--- src/rtl/edge_relaxer_pkg.sv ---
// Shared widths, FSM encodings and address helper for the edge relaxation engine.
// Optional feature macro used by this block: RELAX_TIMEOUT_EN.
package edge_relaxer_pkg;

  localparam int unsigned DEFAULT_MADDR_WIDTH    = 16;
  localparam int unsigned DEFAULT_MDATA_WIDTH    = 32;
  localparam int unsigned DEFAULT_NODE_WIDTH     = 8;
  localparam int unsigned DEFAULT_TIMEOUT_CYCLES = 255;

  typedef enum logic [3:0] {
    S_IDLE  = 4'd0,
    S_RD_U  = 4'd1,
    S_GAP_U = 4'd2,
    S_RD_V  = 4'd3,
    S_GAP_V = 4'd4,
    S_CMP   = 4'd5,
    S_WR_V  = 4'd6,
    S_GAP_W = 4'd7,
    S_DONE  = 4'd8
  } relax_state_e;

  typedef enum logic [1:0] {
    P_IDLE = 2'd0,
    P_RD   = 2'd1,
    P_WR   = 2'd2,
    P_GAP  = 2'd3
  } port_state_e;

  // Byte address of a distance word; callers truncate to the bus width.
  function automatic int unsigned byte_addr(input int unsigned base,
                                            input int unsigned node,
                                            input int unsigned bytes);
    return base + node * bytes;
  endfunction

endpackage

--- src/rtl/edge_relaxer_mem_port.sv ---
// Single-access BlockRam sequencer: enable/ready handshake, read-data latch, one-cycle gap.
// RELAX_TIMEOUT_EN adds a per-access ready-wait limit that aborts the access.
module edge_relaxer_mem_port
  import edge_relaxer_pkg::*;
#(
  parameter int unsigned AW = DEFAULT_MADDR_WIDTH,
  parameter int unsigned DW = DEFAULT_MDATA_WIDTH
`ifdef RELAX_TIMEOUT_EN
  ,
  parameter int unsigned TIMEOUT_CYCLES = DEFAULT_TIMEOUT_CYCLES
`endif
) (
  input  logic          clk_i,
  input  logic          rst_ni,
  input  logic          cmd_rd_i,
  input  logic          cmd_wr_i,
  input  logic [AW-1:0] cmd_addr_i,
  input  logic [DW-1:0] cmd_wdata_i,
  output logic          ack_c_o,
  output logic          timeout_c_o,
  output logic [DW-1:0] rdata_o,
  output logic          mem_read_enable_o,
  output logic          mem_write_enable_o,
  input  logic          mem_read_ready_i,
  input  logic          mem_write_ready_i,
  output logic [AW-1:0] mem_addr_o,
  output logic [DW-1:0] mem_write_data_o,
  input  logic [DW-1:0] mem_read_data_i
);

  port_state_e   state_q, state_d;
  logic          rd_en_q, rd_en_d;
  logic          wr_en_q, wr_en_d;
  logic [AW-1:0] addr_q, addr_d;
  logic [DW-1:0] wdata_q, wdata_d;
  logic [DW-1:0] rdata_q, rdata_d;

`ifdef RELAX_TIMEOUT_EN
  localparam int unsigned CW = $clog2(TIMEOUT_CYCLES + 1);
  logic [CW-1:0] cnt_q, cnt_d;
`endif

  always_ff @(posedge clk_i or negedge rst_ni) begin
    if (!rst_ni) begin
      state_q <= P_IDLE;
      rd_en_q <= 1'b0;
      wr_en_q <= 1'b0;
      addr_q  <= '0;
      wdata_q <= '0;
      rdata_q <= '0;
`ifdef RELAX_TIMEOUT_EN
      cnt_q   <= '0;
`endif
    end else begin
      state_q <= state_d;
      rd_en_q <= rd_en_d;
      wr_en_q <= wr_en_d;
      addr_q  <= addr_d;
      wdata_q <= wdata_d;
      rdata_q <= rdata_d;
`ifdef RELAX_TIMEOUT_EN
      cnt_q   <= cnt_d;
`endif
    end
  end

  // Commands are accepted in IDLE or during the gap cycle; enables only rise afterwards.
  always_comb begin
    state_d     = state_q;
    addr_d      = addr_q;
    wdata_d     = wdata_q;
    rdata_d     = rdata_q;
    ack_c_o     = 1'b0;
    timeout_c_o = 1'b0;
`ifdef RELAX_TIMEOUT_EN
    cnt_d       = cnt_q;
`endif
    unique case (state_q)
      P_IDLE, P_GAP: begin
        state_d = P_IDLE;
        if (cmd_rd_i) begin
          state_d = P_RD;
          addr_d  = cmd_addr_i;
`ifdef RELAX_TIMEOUT_EN
          cnt_d   = '0;
`endif
        end else if (cmd_wr_i) begin
          state_d = P_WR;
          addr_d  = cmd_addr_i;
          wdata_d = cmd_wdata_i;
`ifdef RELAX_TIMEOUT_EN
          cnt_d   = '0;
`endif
        end
      end
      P_RD, P_WR: begin
        if ((state_q == P_RD) ? mem_read_ready_i : mem_write_ready_i) begin
          ack_c_o = 1'b1;
          state_d = P_GAP;
          if (state_q == P_RD) begin
            rdata_d = mem_read_data_i;
          end
        end
`ifdef RELAX_TIMEOUT_EN
        else if (cnt_q == CW'(TIMEOUT_CYCLES - 1)) begin
          timeout_c_o = 1'b1;
          state_d     = P_GAP;
        end else begin
          cnt_d = cnt_q + CW'(1);
        end
`endif
      end
      default: state_d = P_IDLE;
    endcase
    rd_en_d = (state_d == P_RD);
    wr_en_d = (state_d == P_WR);
  end

  assign mem_read_enable_o  = rd_en_q;
  assign mem_write_enable_o = wr_en_q;
  assign mem_addr_o         = addr_q;
  assign mem_write_data_o   = wdata_q;
  assign rdata_o            = rdata_q;

endmodule

--- src/rtl/edge_relaxer.sv ---
// Dijkstra edge relaxation: dist[v] = min(dist[v], sat(dist[u] + weight)) via BlockRam.
// RELAX_TIMEOUT_EN enables the ready-wait abort path and the error output.
module edge_relaxer
  import edge_relaxer_pkg::*;
#(
  parameter int unsigned MADDR_WIDTH = DEFAULT_MADDR_WIDTH,
  parameter int unsigned MDATA_WIDTH = DEFAULT_MDATA_WIDTH,
  parameter int unsigned NODE_WIDTH  = DEFAULT_NODE_WIDTH,
  parameter int unsigned BASE_ADDR   = 0
`ifdef RELAX_TIMEOUT_EN
  ,
  parameter int unsigned TIMEOUT_CYCLES = DEFAULT_TIMEOUT_CYCLES
`endif
) (
  input  logic                   clock,
  input  logic                   reset,
  input  logic                   start,
  input  logic [NODE_WIDTH-1:0]  node_u,
  input  logic [NODE_WIDTH-1:0]  node_v,
  input  logic [MDATA_WIDTH-1:0] weight,
  output logic                   busy,
  output logic                   done,
  output logic                   updated,
  output logic [MDATA_WIDTH-1:0] new_dist,
  output logic                   error,
  output logic                   mem_read_enable,
  output logic                   mem_write_enable,
  input  logic                   mem_write_ready,
  input  logic                   mem_read_ready,
  output logic [MADDR_WIDTH-1:0] mem_addr,
  input  logic [MDATA_WIDTH-1:0] mem_read_data,
  output logic [MDATA_WIDTH-1:0] mem_write_data
);

  localparam int unsigned             DBYTES   = MDATA_WIDTH / 8;
  localparam logic [MDATA_WIDTH-1:0] DIST_INF = '1;

  relax_state_e           state_q, state_d;
  logic [NODE_WIDTH-1:0]  node_u_q, node_u_d;
  logic [NODE_WIDTH-1:0]  node_v_q, node_v_d;
  logic [MDATA_WIDTH-1:0] weight_q, weight_d;
  logic [MDATA_WIDTH-1:0] dist_u_q, dist_u_d;
  logic                   busy_q, busy_d;
  logic                   done_q, done_d;
  logic                   updated_q, updated_d;
  logic [MDATA_WIDTH-1:0] new_dist_q, new_dist_d;
  logic                   error_q, error_d;

  logic                   cmd_rd_c, cmd_wr_c;
  logic [MADDR_WIDTH-1:0] cmd_addr_c;
  logic [MDATA_WIDTH-1:0] cmd_wdata_c;
  logic                   ack_c, timeout_c;
  logic [MDATA_WIDTH-1:0] port_rdata;
  logic [MDATA_WIDTH:0]   cand_c;
  logic [MDATA_WIDTH-1:0] cand_sat_c;
  logic                   relax_c;

  function automatic logic [MADDR_WIDTH-1:0] node_addr(input logic [NODE_WIDTH-1:0] n);
    return MADDR_WIDTH'(byte_addr(BASE_ADDR, 32'(n), DBYTES));
  endfunction

  // One extra bit catches the carry so the sum saturates instead of wrapping.
  assign cand_c     = {1'b0, dist_u_q} + {1'b0, weight_q};
  assign cand_sat_c = cand_c[MDATA_WIDTH] ? DIST_INF : cand_c[MDATA_WIDTH-1:0];
  assign relax_c    = (dist_u_q != DIST_INF) && (cand_sat_c < port_rdata);

  always_ff @(posedge clock or negedge reset) begin
    if (!reset) begin
      state_q    <= S_IDLE;
      node_u_q   <= '0;
      node_v_q   <= '0;
      weight_q   <= '0;
      dist_u_q   <= '0;
      busy_q     <= 1'b0;
      done_q     <= 1'b0;
      updated_q  <= 1'b0;
      new_dist_q <= '0;
      error_q    <= 1'b0;
    end else begin
      state_q    <= state_d;
      node_u_q   <= node_u_d;
      node_v_q   <= node_v_d;
      weight_q   <= weight_d;
      dist_u_q   <= dist_u_d;
      busy_q     <= busy_d;
      done_q     <= done_d;
      updated_q  <= updated_d;
      new_dist_q <= new_dist_d;
      error_q    <= error_d;
    end
  end

  always_comb begin
    state_d     = state_q;
    node_u_d    = node_u_q;
    node_v_d    = node_v_q;
    weight_d    = weight_q;
    dist_u_d    = dist_u_q;
    cmd_rd_c    = 1'b0;
    cmd_wr_c    = 1'b0;
    cmd_addr_c  = '0;
    cmd_wdata_c = '0;
    updated_d   = 1'b0;
    new_dist_d  = '0;
    error_d     = 1'b0;
    unique case (state_q)
      S_IDLE: begin
        if (start) begin
          state_d    = S_RD_U;
          node_u_d   = node_u;
          node_v_d   = node_v;
          weight_d   = weight;
          cmd_rd_c   = 1'b1;
          cmd_addr_c = node_addr(node_u);
        end
      end
      S_RD_U: begin
        if (ack_c) begin
          state_d = S_GAP_U;
        end else if (timeout_c) begin
          state_d = S_DONE;
          error_d = 1'b1;
        end
      end
      S_GAP_U: begin
        dist_u_d   = port_rdata;
        state_d    = S_RD_V;
        cmd_rd_c   = 1'b1;
        cmd_addr_c = node_addr(node_v_q);
      end
      S_RD_V: begin
        if (ack_c) begin
          state_d = S_GAP_V;
        end else if (timeout_c) begin
          state_d = S_DONE;
          error_d = 1'b1;
        end
      end
      S_GAP_V: state_d = S_CMP;
      // port_rdata still holds dist[v] here; ties keep the old value.
      S_CMP: begin
        if (relax_c) begin
          state_d     = S_WR_V;
          cmd_wr_c    = 1'b1;
          cmd_addr_c  = node_addr(node_v_q);
          cmd_wdata_c = cand_sat_c;
        end else begin
          state_d    = S_DONE;
          new_dist_d = port_rdata;
        end
      end
      S_WR_V: begin
        if (ack_c) begin
          state_d = S_GAP_W;
        end else if (timeout_c) begin
          state_d = S_DONE;
          error_d = 1'b1;
        end
      end
      S_GAP_W: begin
        state_d    = S_DONE;
        updated_d  = 1'b1;
        new_dist_d = mem_write_data;
      end
      S_DONE:  state_d = S_IDLE;
      default: state_d = S_IDLE;
    endcase
    done_d = (state_d == S_DONE);
    busy_d = (state_d != S_IDLE) && (state_d != S_DONE);
  end

  edge_relaxer_mem_port #(
    .AW (MADDR_WIDTH),
    .DW (MDATA_WIDTH)
`ifdef RELAX_TIMEOUT_EN
    ,
    .TIMEOUT_CYCLES (TIMEOUT_CYCLES)
`endif
  ) u_mem_port (
    .clk_i              (clock),
    .rst_ni             (reset),
    .cmd_rd_i           (cmd_rd_c),
    .cmd_wr_i           (cmd_wr_c),
    .cmd_addr_i         (cmd_addr_c),
    .cmd_wdata_i        (cmd_wdata_c),
    .ack_c_o            (ack_c),
    .timeout_c_o        (timeout_c),
    .rdata_o            (port_rdata),
    .mem_read_enable_o  (mem_read_enable),
    .mem_write_enable_o (mem_write_enable),
    .mem_read_ready_i   (mem_read_ready),
    .mem_write_ready_i  (mem_write_ready),
    .mem_addr_o         (mem_addr),
    .mem_write_data_o   (mem_write_data),
    .mem_read_data_i    (mem_read_data)
  );

  assign busy     = busy_q;
  assign done     = done_q;
  assign updated  = updated_q;
  assign new_dist = new_dist_q;
  assign error    = error_q;

endmodule

--- config.mk ---
export PLATFORM = ihp-sg13g2
export DESIGN_NAME = edge_relaxer
export DESIGN_NICKNAME = d
export VERILOG_FILES = /design/src/rtl/edge_relaxer_pkg.sv /design/src/rtl/edge_relaxer_mem_port.sv /design/src/rtl/edge_relaxer.sv
export SDC_FILE = /design/constraint.sdc
export NUM_CORES = 1
export LEC_CHECK = 0
export ABC_CLOCK_PERIOD_IN_PS = 3600
export BUFFER_PORTS_ARGS = -buffer_cell sg13g2_buf_4
export CAP_MARGIN = 40
export CELL_PAD_IN_SITES_DETAIL_PLACEMENT = 0
export CELL_PAD_IN_SITES_GLOBAL_PLACEMENT = 1
export CORE_MARGIN = 30
export CORE_UTILIZATION = 35
export CTS_CLUSTER_SIZE = 4
export DETAILED_ROUTE_END_ITERATION = 16
export PLACE_DENSITY_LB_ADDON = 0.15
export RECOVER_POWER = 25
export REMOVE_ABC_BUFFERS = 1
export SYNTH_ARGS = -nofsm -noshare
export SYNTH_HDL_FRONTEND = slang
export SYNTH_HIERARCHICAL = 1
export SYNTH_SLANG_ARGS = --single-unit
--- constraint.sdc ---
create_clock -name clock -period 3.6 [get_ports clock]
set_input_delay 0.72 -clock clock [delete_from_list [all_inputs] [get_ports clock]]
set_output_delay 0.72 -clock clock [all_outputs]
set_load 0.05 [all_outputs]
==> results.json, run 1 <==
{
  "netlist_area_um2": 21400,
  "synthCells": 1284,
  "status": "finished, violations left",
  "cp_max_fo": 8,
  "place_ws_ns": 0.0620,
  "tightest_slew_ns": 0.552,
  "synthDistinctLibCells": 36,
  "crit_chain": "a221oi_1 -> a21o_1 -> nand2_1 -> a221oi_1 -> buf_1 -> buf_2 -> o21ai_1 -> a22oi_1 -> mux2_1 -> a22oi_1 -> and4_1 -> nand4_1 -> a221oi_1 -> nand3b_1 -> inv_1 -> nand2b_1 -> nor2_2 -> buf_8 -> buf_2 -> mux2_1",
  "cp_data_required_time_ns": 3.86,
  "ctsHoldBuffers": 0,
  "cts_sinks": 195,
  "drtIter0Drc": 456,
  "place.gp.congestion": 0.521,
  "numCtsBuffers": 49,
  "drive_above_1_share_pct": 16.4,
  "detailed_place_hpwl_um": 41500,
  "final.min_clock_period_ns": 3.30,
  "yosys.area.top_type_share_pct": 44.7,
  "synth_largest_area_cell": "dfrbpq_1",
  "grt_overflow": 0,
  "nNetsFinal": 1635,
  "fp-row-count": 65,
  "initial_core_util_pct": 35.3,
  "ys.warnings.count": 4,
  "wl_um": 51600,
  "grt_pass1_vias": 10200,
  "cts.clk_slew.worst_paths_ns": 0.03,
  "port_buffers": 170,
  "die-area_um2": 94400,
  "worst_path_most_repeated_cell": "a221oi_1",
  "grtUsageTotal_pct": 7.05,
  "p_leak_nw": 2360,
  "relSlewSlack_pct": 78.0,
  "max_stage_delay_ns": 0.25,
  "fin_crit_sh_pct": 91.8,
  "wl_per_cell_um": 33.3,
  "power_density_nw_per_um2": 467,
  "drtPass1Iterations": 5,
  "syn_to_final_growth_pct": 18.7,
  "endpoint_kind": "flip-flop",
  "critPathLaunchType": "flip-flop",
  "grt_pass1_wl_um": 75500,
  "htreeDepth": 5,
  "setup_violations": 0,
  "final_max_slew_viol_count": 0,
  "die_h_um": 307,
  "max_freq_mhz": 303,
  "ios": 171,
  "ant_nets": 0,
  "dp.cells": 1491,
  "drc": 0,
  "tritoncts": "done",
  "crit_arrival_ns": 3.56,
  "fin_skew_ns": 0.0109,
  "fp.dieW_um": 307,
  "antenna_found_initial": 0,
  "violations": "fanout limit",
  "coreArea_um2": 60600,
  "diodes": 0,
  "timing.final.ws_setup_ns": 0.295,
  "setup_tns_ns": 0,
  "root_buffer": "buf_8",
  "vdd_drop_max_mv": 7.80,
  "clockBufferDepth": 3,
  "hold_violations": 0,
  "grt_max_degree": 17,
  "drv_cap": 0,
  "drv_fanout": 1,
  "hp-class": "reg -> reg",
  "postSynthAreaPerCell_um2": 16.7,
  "taps": 0,
  "path_class": "reg -> reg",
  "synth_seq_area_share_pct": 44.7,
  "crit_family": "compound AO/OA/AOI/OAI gates",
  "synth-main-ff-cell": "dfrbpq_1",
  "slowest_stage": "a221oi_1",
  "via_per_inst": 6.36,
  "layoutNonFillerInstCount": 1551,
  "yosys_register_bits": 195,
  "via_count": 9869,
  "clk_latency_ns": 0.38,
  "worst-path-buf-inv": 5,
  "synth.area.top_cells": "dfrbpq_1 (45%), mux2_1 (11%), o21ai_1 (4.4%), a21o_1 (3.8%), nor2_1 (3.3%)"
}
-- power breakdown --
part           total [mW]  switching [mW]  internal [mW]
clock                2.04           0.711           1.32
sequential           4.52           0.592           3.93
combinational        5.31            2.98           2.33
-- tightest hold or removal path, stage by stage, from the launching register on --
cell,delay (ns)
dfrbpq_1,0.18
inv_1,0.05
o21ai_1,0.06
-- kinds of logic after synthesis --
family | share of synthesized area [%]
AND/OR/NAND/NOR | 18.7
AO/OA/AOI/OAI | 14.3
flip-flops | 44.7
buffers and inverters | 7.12
multiplexers | 11.2
XOR/XNOR | 4.00
other | 0.0678
-- metrics by stage --
stage | util [%] | power, mW | cell area (um^2) | hold WS (ns)
global placement | 39.2 | 9.78 | 23800 | 0.304
finish | 41.9 | 11.9 | 25400 | 0.318
global route | 41.9 | 12.6 | 25400 | 0.329
CTS | 41.7 | 11.9 | 25300 | 0.318
floorplan | - | 8.25 | 20200 | 0.290
detailed placement | 39.2 | 9.78 | 23800 | 0.308
-- Yosys cell counts (26+ instances only) --
library cell,number
dfrbpq_1,195
mux2_1,129
inv_1,54
buf_1,75
nand2_1,90
a22oi_1,28
a21oi_1,67
a221oi_1,27
a21o_1,64
nor3_1,28
nand3_1,27
and2_1,57
xor2_1,26
o21ai_1,103
nor2_1,96
xnor2_1,33
or2_1,27
-- timing repair --
item                       4_1_cts  5_1_grt
hold endpoints to repair         0        0
setup endpoints to repair        0       79
setup buffers                    0        8
gates resized for setup          0        8
-- state kept, by name, indices dropped and copies added, names as in the netlist --
register / flops
busy: 1
done: 1
u_mem_port/rdata_o: 32
u_mem_port/state_q: 2
weight_q: 32
new_dist: 32
u_mem_port/mem_write_enable_o: 1
u_mem_port/mem_read_enable_o: 1
dist_u_q: 32
node_v_q: 8
u_mem_port/mem_write_data_o: 32
u_mem_port/mem_addr_o: 16
state_q: 3
updated: 1
error: 1
-- area by class of cell --
type / count / area [um^2]
clock buffer: 49 / 1500
clock inverter: 3 / 16.3
fill: 3717 / 35200
inverter: 54 / 294
multi-input combinational: 927 / 10300
sequential: 195 / 9550
tie: 9 / 65.3
timing repair buffer: 314 / 3630
-- metal layers --
metal,routed length [um],share of wire (%),GRT usage [%],vias to the layer above
Metal1,-,-,-,5126
Metal2,26000,50,16.3,4562
Metal3,24600,48,12.3,173
Metal4,1030,2.0,0.00453,8
Metal5,13,0.025,0,-
-- path summary, 6_finish.rpt --
kind / cells past startpoint / slack [ns] / start / endpoint
min reg2reg: 2 / 0.32 / node_v_q[0]$_DFFE_PN0P_ / node_v_q[0]$_DFFE_PN0P_
min in group asynchronous: 2 / 0.86 / reset / dist_u_q[22]$_DFFE_PN0P_
min: 2 / 0.32 / node_v_q[0]$_DFFE_PN0P_ / node_v_q[0]$_DFFE_PN0P_
max in group asynchronous: 5 / 2.00 / reset / u_mem_port/rdata_o[30]$_DFFE_PN0P_
max: 20 / 0.30 / weight_q[3]$_DFFE_PN0P_ / u_mem_port/mem_write_data_o[20]$_DFFE_PN0P_
max reg2reg: 20 / 0.30 / weight_q[3]$_DFFE_PN0P_ / u_mem_port/mem_write_data_o[20]$_DFFE_PN0P_
-- cells in the final DEF (no fill, tap or decap), types with 57 or more instances in the layout --
master    synthesis  layout
o21ai_1         103     103
dfrbpq_1        195     195
inv_1            54      57
nor2_1           96      95
a21oi_1          67      66
nand2_1          90      90
buf_1            75     123
and2_1           57      57
a21o_1           64      64
mux2_1          129     129
buf_4             6     169
(Power assumes the default switching activity.)
==> run 2: changes to the inputs <==
--- a/config.mk
+++ b/config.mk
@@ -5,7 +5,7 @@
 export SDC_FILE = /design/constraint.sdc
 export NUM_CORES = 1
 export LEC_CHECK = 0
-export ABC_CLOCK_PERIOD_IN_PS = 3600
+export ABC_AREA = 1
 export BUFFER_PORTS_ARGS = -buffer_cell sg13g2_buf_4
 export CAP_MARGIN = 40
 export CELL_PAD_IN_SITES_DETAIL_PLACEMENT = 0
==> run 2 against run 1 <==
The run ends with fanout limit, setup timing unresolved. Critical path type unchanged. Register-to-register slack lost 0.34 ns. Highest routed layer is now Metal4. Hold slack got worse by 0.028 ns. Sequential share of layout area is 1.6 points higher.
==> results.json, run 2 <==
{
  "detailed_place_hpwl_um": 35000,
  "fp-row-count": 60,
  "drtPass1Iterations": 4,
  "synthMuxAreaShare_pct": 6.81,
  "diodes": 0,
  "place_ws_ns": -0.143,
  "root_buffer": "buf_8",
  "crit_arrival_ns": 3.90,
  "place_area_um2": 21700,
  "grt_pass1_wl_um": 66000,
  "die-area_um2": 83600,
  "grtUsageTotal_pct": 6.93,
  "drive_above_1_share_pct": 25.2,
  "tritoncts": "done",
  "synth-main-ff-cell": "dfrbpq_1",
  "synth_common_cells": "nand2_1 (277), dfrbpq_1 (195), inv_1 (104), o21ai_1 (102), nor2_1 (85)",
  "endpoint_kind": "flip-flop",
  "multi_input_comb_area_um2": 7920,
  "path_class": "reg -> reg",
  "die_h_um": 289,
  "cts.clk_slew.worst_paths_ns": 0.03,
  "setup_violations": 28,
  "postLayoutCellArea_um2": 24400,
  "relSlewSlack_pct": 80.3,
  "cp_data_required_time_ns": 3.85,
  "synthDistinctLibCells": 34,
  "drtIter0Drc": 342,
  "fin_crit_sh_pct": 101,
  "cp_max_fo": 7,
  "yosys_register_bits": 195,
  "via_per_inst": 5.60,
  "clockBufferDepth": 3,
  "rsz0062_at_grt": "yes",
  "vdd_drop_max_mv": 13.0,
  "ios": 171,
  "coreArea_um2": 51800,
  "fp.dieW_um": 289,
  "htreeDepth": 5,
  "critPathLaunchType": "flip-flop",
  "nNetsFinal": 1625,
  "via_count": 8623,
  "yosys.area.top_type_share_pct": 52.0,
  "final_max_slew_viol_count": 0,
  "status": "finished, violations left",
  "hp-class": "reg -> reg",
  "numCtsBuffers": 49,
  "fin_skew_ns": 0.0111,
  "synth_compound_area_share_pct": 7.22,
  "hold_violations": 0,
  "violations": "fanout limit, setup timing",
  "synthCells": 1152,
  "wl_um": 44500,
  "ys.warnings.count": 4,
  "synth_comb_area_leader": "simple AND/OR/NAND/NOR gates",
  "place.gp.congestion": 0.520,
  "layoutNonFillerInstCount": 1541,
  "synth_largest_area_cell": "dfrbpq_1",
  "synth_seq_area_share_pct": 52.0,
  "clk_latency_ns": 0.38,
  "timing.final.ws_setup_ns": -0.0442,
  "taps": 0,
  "netlist_area_um2": 18400,
  "dp.cells": 1426,
  "fillers": 3120,
  "rrSetupSlack_ns": -0.04,
  "grt_max_degree": 17,
  "seq_area_um2": 9560,
  "grt_pass1_vias": 9160,
  "slowest_stage": "dfrbpq_2",
  "worst_path_most_repeated_cell": "nand2_2",
  "synth-xor-area-share_pct": 3.00,
  "layout_common_cells": "nand2_1 (244), dfrbpq_1 (193), buf_4 (174)",
  "power_mw": 11.1,
  "final.min_clock_period_ns": 3.64,
  "utilization_pct": 47.0,
  "tightest_slew_ns": 0.493,
  "drv_fanout": 1,
  "holdWs_ns": 0.290,
  "synth.area.top_cells": "dfrbpq_1 (52%), nand2_1 (11%), mux2_1 (6.8%), o21ai_1 (5.0%), nor2_1 (3.4%)",
  "port_buffers": 170,
  "final_common_cell": "nand2_1",
  "drc": 0,
  "antenna_found_initial": 0,
  "grt_overflow": 0,
  "synthSimpleGateAreaFrac_pct": 24.8,
  "drv_cap": 0,
  "max_freq_mhz": 274,
  "max_stage_delay_ns": 0.19,
  "ant_nets": 0,
  "postSynthAreaPerCell_um2": 15.9,
  "setup_tns_ns": -0.734,
  "power_density_nw_per_um2": 456,
  "p_leak_nw": 1880,
  "cts_sinks": 195,
  "wl_per_cell_um": 28.9,
  "initial_core_util_pct": 35.5,
  "yosysMostFrequentCell": "nand2_1",
  "syn_to_final_growth_pct": 32.7
}
run 2: metal layers:
metal	wire length (um)	track usage (%)
Metal4	479	0.0303
Metal5	0	0
Metal2	24100	16.7
Metal3	19900	11.5
run 2: cell families (layout without fill, tap and decap cells):
family | count (synthesis) | count (layout)
flip-flops | 195 | 195
AO/OA/AOI/OAI | 142 | 142
other | 2 | 9
XOR/XNOR | 38 | 38
buffers and inverters | 154 | 536
AND/OR/NAND/NOR | 552 | 552
multiplexers | 69 | 69
run 2: final timing paths:
check,from,to,cells past startpoint
setup / recovery,dist_u_q[1]$_DFFE_PN0P_,u_mem_port/mem_write_data_o[3]$_DFFE_PN0P_,49
hold / removal,u_mem_port/mem_addr_o[15]$_DFFE_PN0P_,u_mem_port/mem_addr_o[15]$_DFFE_PN0P_,2
setup reg to reg,dist_u_q[1]$_DFFE_PN0P_,u_mem_port/mem_write_data_o[3]$_DFFE_PN0P_,49
hold reg to reg,u_mem_port/mem_addr_o[15]$_DFFE_PN0P_,u_mem_port/mem_addr_o[15]$_DFFE_PN0P_,2
max in group asynchronous,reset,u_mem_port/mem_addr_o[1]$_DFFE_PN0P_,5
min in group asynchronous,reset,u_mem_port/mem_write_data_o[29]$_DFFE_PN0P_,1
run 2: timing repair:
| action | 4_1_cts | 5_1_grt |
|---|---|---|
| resized for setup | 15 | 101 |
| endpoints found under the hold margin | 0 | 0 |
| hold buffers | 0 | 0 |
| pin swaps | 13 | 60 |
| setup buffers | 48 | 23 |
| setup endpoints to repair | 50 | 87 |
run 2: worst max-delay path: cells and delay by family (launching register included):
kind,cells,cell delay (ns)
AOI/OAI and AO/OA,3,0.27
DFF,1,0.19
and+or+nand+nor,38,2.30
xor gates and xnor gates,1,0.12
buffers and inverters,7,0.67
run 2: report_power, final:
| group | switching (mW) | internal [mW] |
|---|---|---|
| Combinational | 2.57 | 2.30 |
| Clock | 0.693 | 1.32 |
| Sequential | 0.327 | 3.90 |
| Total | 3.59 | 7.52 |
run 2: layout make-up:
class,count,area share (%)
Tie cell,9,0.268
Sequential cell,195,39.2
Clock buffer,49,6.17
Inverter,106,2.50
Clock inverter,3,0.0670
Timing Repair Buffer,378,19.3
Multi-Input combinational cell,801,32.5
==> run 3: changes to the inputs <==
--- a/config.mk
+++ b/config.mk
@@ -6,7 +6,6 @@
 export NUM_CORES = 1
 export LEC_CHECK = 0
 export ABC_AREA = 1
-export BUFFER_PORTS_ARGS = -buffer_cell sg13g2_buf_4
 export CAP_MARGIN = 40
 export CELL_PAD_IN_SITES_DETAIL_PLACEMENT = 0
 export CELL_PAD_IN_SITES_GLOBAL_PLACEMENT = 1
@@ -14,6 +13,7 @@
 export CORE_UTILIZATION = 35
 export CTS_CLUSTER_SIZE = 4
 export DETAILED_ROUTE_END_ITERATION = 16
+export DONT_BUFFER_PORTS = 1
 export PLACE_DENSITY_LB_ADDON = 0.15
 export RECOVER_POWER = 25
 export REMOVE_ABC_BUFFERS = 1
==> run 3 against run 2 <==
Largest cell class unchanged. Final area fell by 12%. Die area did not move. Highest routed layer unchanged. Power fell by 3.8%. Hold slack improved by 0.011 ns. Sequential power up 4%. Clock skew down 0.0017 ns. First-iteration DRC count grew 9.1%. The flow still finishes with violations (fanout limit, setup timing). Sequential share of layout area rose by 5.5 points. Clock power about the same. Register-to-register slack barely moved. Utilization down 5.8 points. Via count is 9.3% lower.
==> results.json, run 3 (synthesis results as in run 2) <==
{
  "status": "finished, violations left",
  "violations": "fanout limit, setup timing",
  "final_max_slew_viol_count": 0,
  "drive_above_1_share_pct": 13.8,
  "hold_depth": 2,
  "critPathLaunchType": "flip-flop",
  "clk_latency_ns": 0.38,
  "crit_arrival_ns": 3.84,
  "layoutNonFillerInstCount": 1323,
  "drv_cap": 0,
  "nNetsFinal": 1407,
  "p_leak_nw": 2030,
  "vdd_drop_max_mv": 12.3,
  "tightest_slew_ns": 0.514,
  "final.min_clock_period_ns": 3.64,
  "final_common_cell": "nand2_1",
  "coreArea_um2": 51800,
  "hp-start": "dist_u_q[22]$_DFFE_PN0P_",
  "ant_nets": 0,
  "rsz0062_at_grt": "yes",
  "seq_area_um2": 9560,
  "wl_metal4_um": 475,
  "antenna_found_initial": 0,
  "cts_sinks": 195,
  "fp-row-count": 60,
  "tritoncts": "done",
  "detailed_place_hpwl_um": 32800,
  "use_metal2_pct": 16.4,
  "wl_per_cell_um": 32.9,
  "power_density_nw_per_um2": 500,
  "timing.final.ws_setup_ns": -0.0433,
  "ios": 171,
  "path_class": "reg -> reg",
  "fillers": 3195,
  "drt-metal2-wl_um": 23500,
  "die_h_um": 289,
  "grt_pass1_vias": 8388,
  "wl_um": 43500,
  "grt_util_metal3_pct": 11.2,
  "cp_max_fo": 7,
  "ff2ff_path_depth": 46,
  "taps": 0,
  "drv_fanout": 1,
  "hp-class": "reg -> reg",
  "cts.clk_slew.worst_paths_ns": 0.03,
  "drtIter0Drc": 373,
  "rrSetupSlack_ns": -0.04,
  "slowest_stage": "o21ai_1",
  "rr_startpoint": "weight_q[1]$_DFFE_PN0P_",
  "htreeDepth": 5,
  "r2r-end": "new_dist[26]$_DFF_PN0_",
  "dp.cells": 1230,
  "cp_data_required_time_ns": 3.79,
  "initial_core_util_pct": 35.5,
  "via_count": 7825,
  "diodes": 0,
  "drc": 0,
  "via_per_inst": 5.91,
  "fin_skew_ns": 0.00938,
  "setup_violations": 23,
  "syn_to_final_growth_pct": 16.4,
  "grtUsageTotal_pct": 6.76,
  "clockBufferDepth": 3,
  "max_freq_mhz": 274,
  "numCtsBuffers": 49,
  "endpoint_kind": "flip-flop",
  "dr_wl_metal3_um": 19600,
  "port_buffers": 0,
  "grt_overflow": 0,
  "place_area_um2": 19100,
  "power_mw": 10.7,
  "worst_path_most_repeated_cell": "nand2_2",
  "grt_busiest_layer": "Metal2",
  "setup_tns_ns": -0.218,
  "grt_pass1_wl_um": 63600,
  "grt_max_degree": 196,
  "root_buffer": "buf_8",
  "fp.dieW_um": 289,
  "multi_input_comb_area_um2": 7790,
  "grtUsagemetal4_pct": 0,
  "postLayoutCellArea_um2": 21400,
  "fin_crit_sh_pct": 101,
  "layout_common_cells": "nand2_1 (262), dfrbpq_1 (192), buf_1 (116)",
  "die-area_um2": 83600,
  "hold_violations": 0,
  "min_to": "dist_u_q[22]$_DFFE_PN0P_",
  "place.gp.congestion": 0.516,
  "max_stage_delay_ns": 0.21,
  "relSlewSlack_pct": 79.5,
  "drtPass1Iterations": 4
}
-- run 3: cell count changes in the layout (fill, tap and decap cells not counted), sizes merged --
cell  before  now
buf      427  209
-- run 3: layout make-up --
cell class	instances	area share (%)
Clock buffer	49	7.03
Clock inverter	3	0.0763
Inverter	106	2.75
Multi-Input combinational cell	801	36.4
Sequential cell	195	44.7
Tie cell	9	0.305
Timing Repair Buffer	160	8.71
-- run 3: critical path, delay by kind of cell (launching register included) --
kind | cells | cell delay [ns]
AND/OR/NAND/NOR | 35 | 2.12
XOR/XNOR | 1 | 0.13
flip-flops | 1 | 0.19
AO/OA/AOI/OAI | 2 | 0.32
buffers and inverters | 8 | 0.70
-- run 3: per-layer routing --
metal	vias to the layer above	part of all wire, %
Metal1	4187	-
Metal4	0	1.1
Metal3	70	45
Metal2	3568	54
Metal5	-	0
-- run 3: worst max-delay path by stage --
stage                                  from                                     endpoint
CTS                 weight_q[1]$_DFFE_PN0P_  u_mem_port/mem_write_data_o[11]$_DFFE_PN0P_
finish              weight_q[1]$_DFFE_PN0P_                       new_dist[26]$_DFF_PN0_
detailed placement  dist_u_q[1]$_DFFE_PN0P_   u_mem_port/mem_write_data_o[6]$_DFFE_PN0P_
global placement    dist_u_q[1]$_DFFE_PN0P_  u_mem_port/mem_write_data_o[15]$_DFFE_PN0P_
global route        weight_q[1]$_DFFE_PN0P_  u_mem_port/mem_write_data_o[30]$_DFFE_PN0P_
floorplan           weight_q[1]$_DFFE_PN0P_       u_mem_port/mem_read_enable_o$_DFF_PN0_
-- run 3: where the power goes --
part / switching (mW) / internal, mW
registers: 0.504 / 3.90
logic: 2.23 / 2.01
clock network: 0.713 / 1.32
total: 3.45 / 7.23
-- run 3: per-stage QoR --
stage,utilization [%],worst slack (ns),hold slack (ns)
after floorplan,-,-1.46,0.276
after global placement,36.9,-0.0746,0.290
after detailed placement,36.9,-0.116,0.293
after CTS,40.2,0.00629,0.303
after global routing,41.3,-0.433,0.323
final,41.3,-0.0433,0.301
-- run 3: timing repair --
item	in CTS	in global routing
gates resized for setup	9	57
setup endpoints to repair	51	87
pin swaps	4	16
setup buffers	23	22
hold buffers	0	0
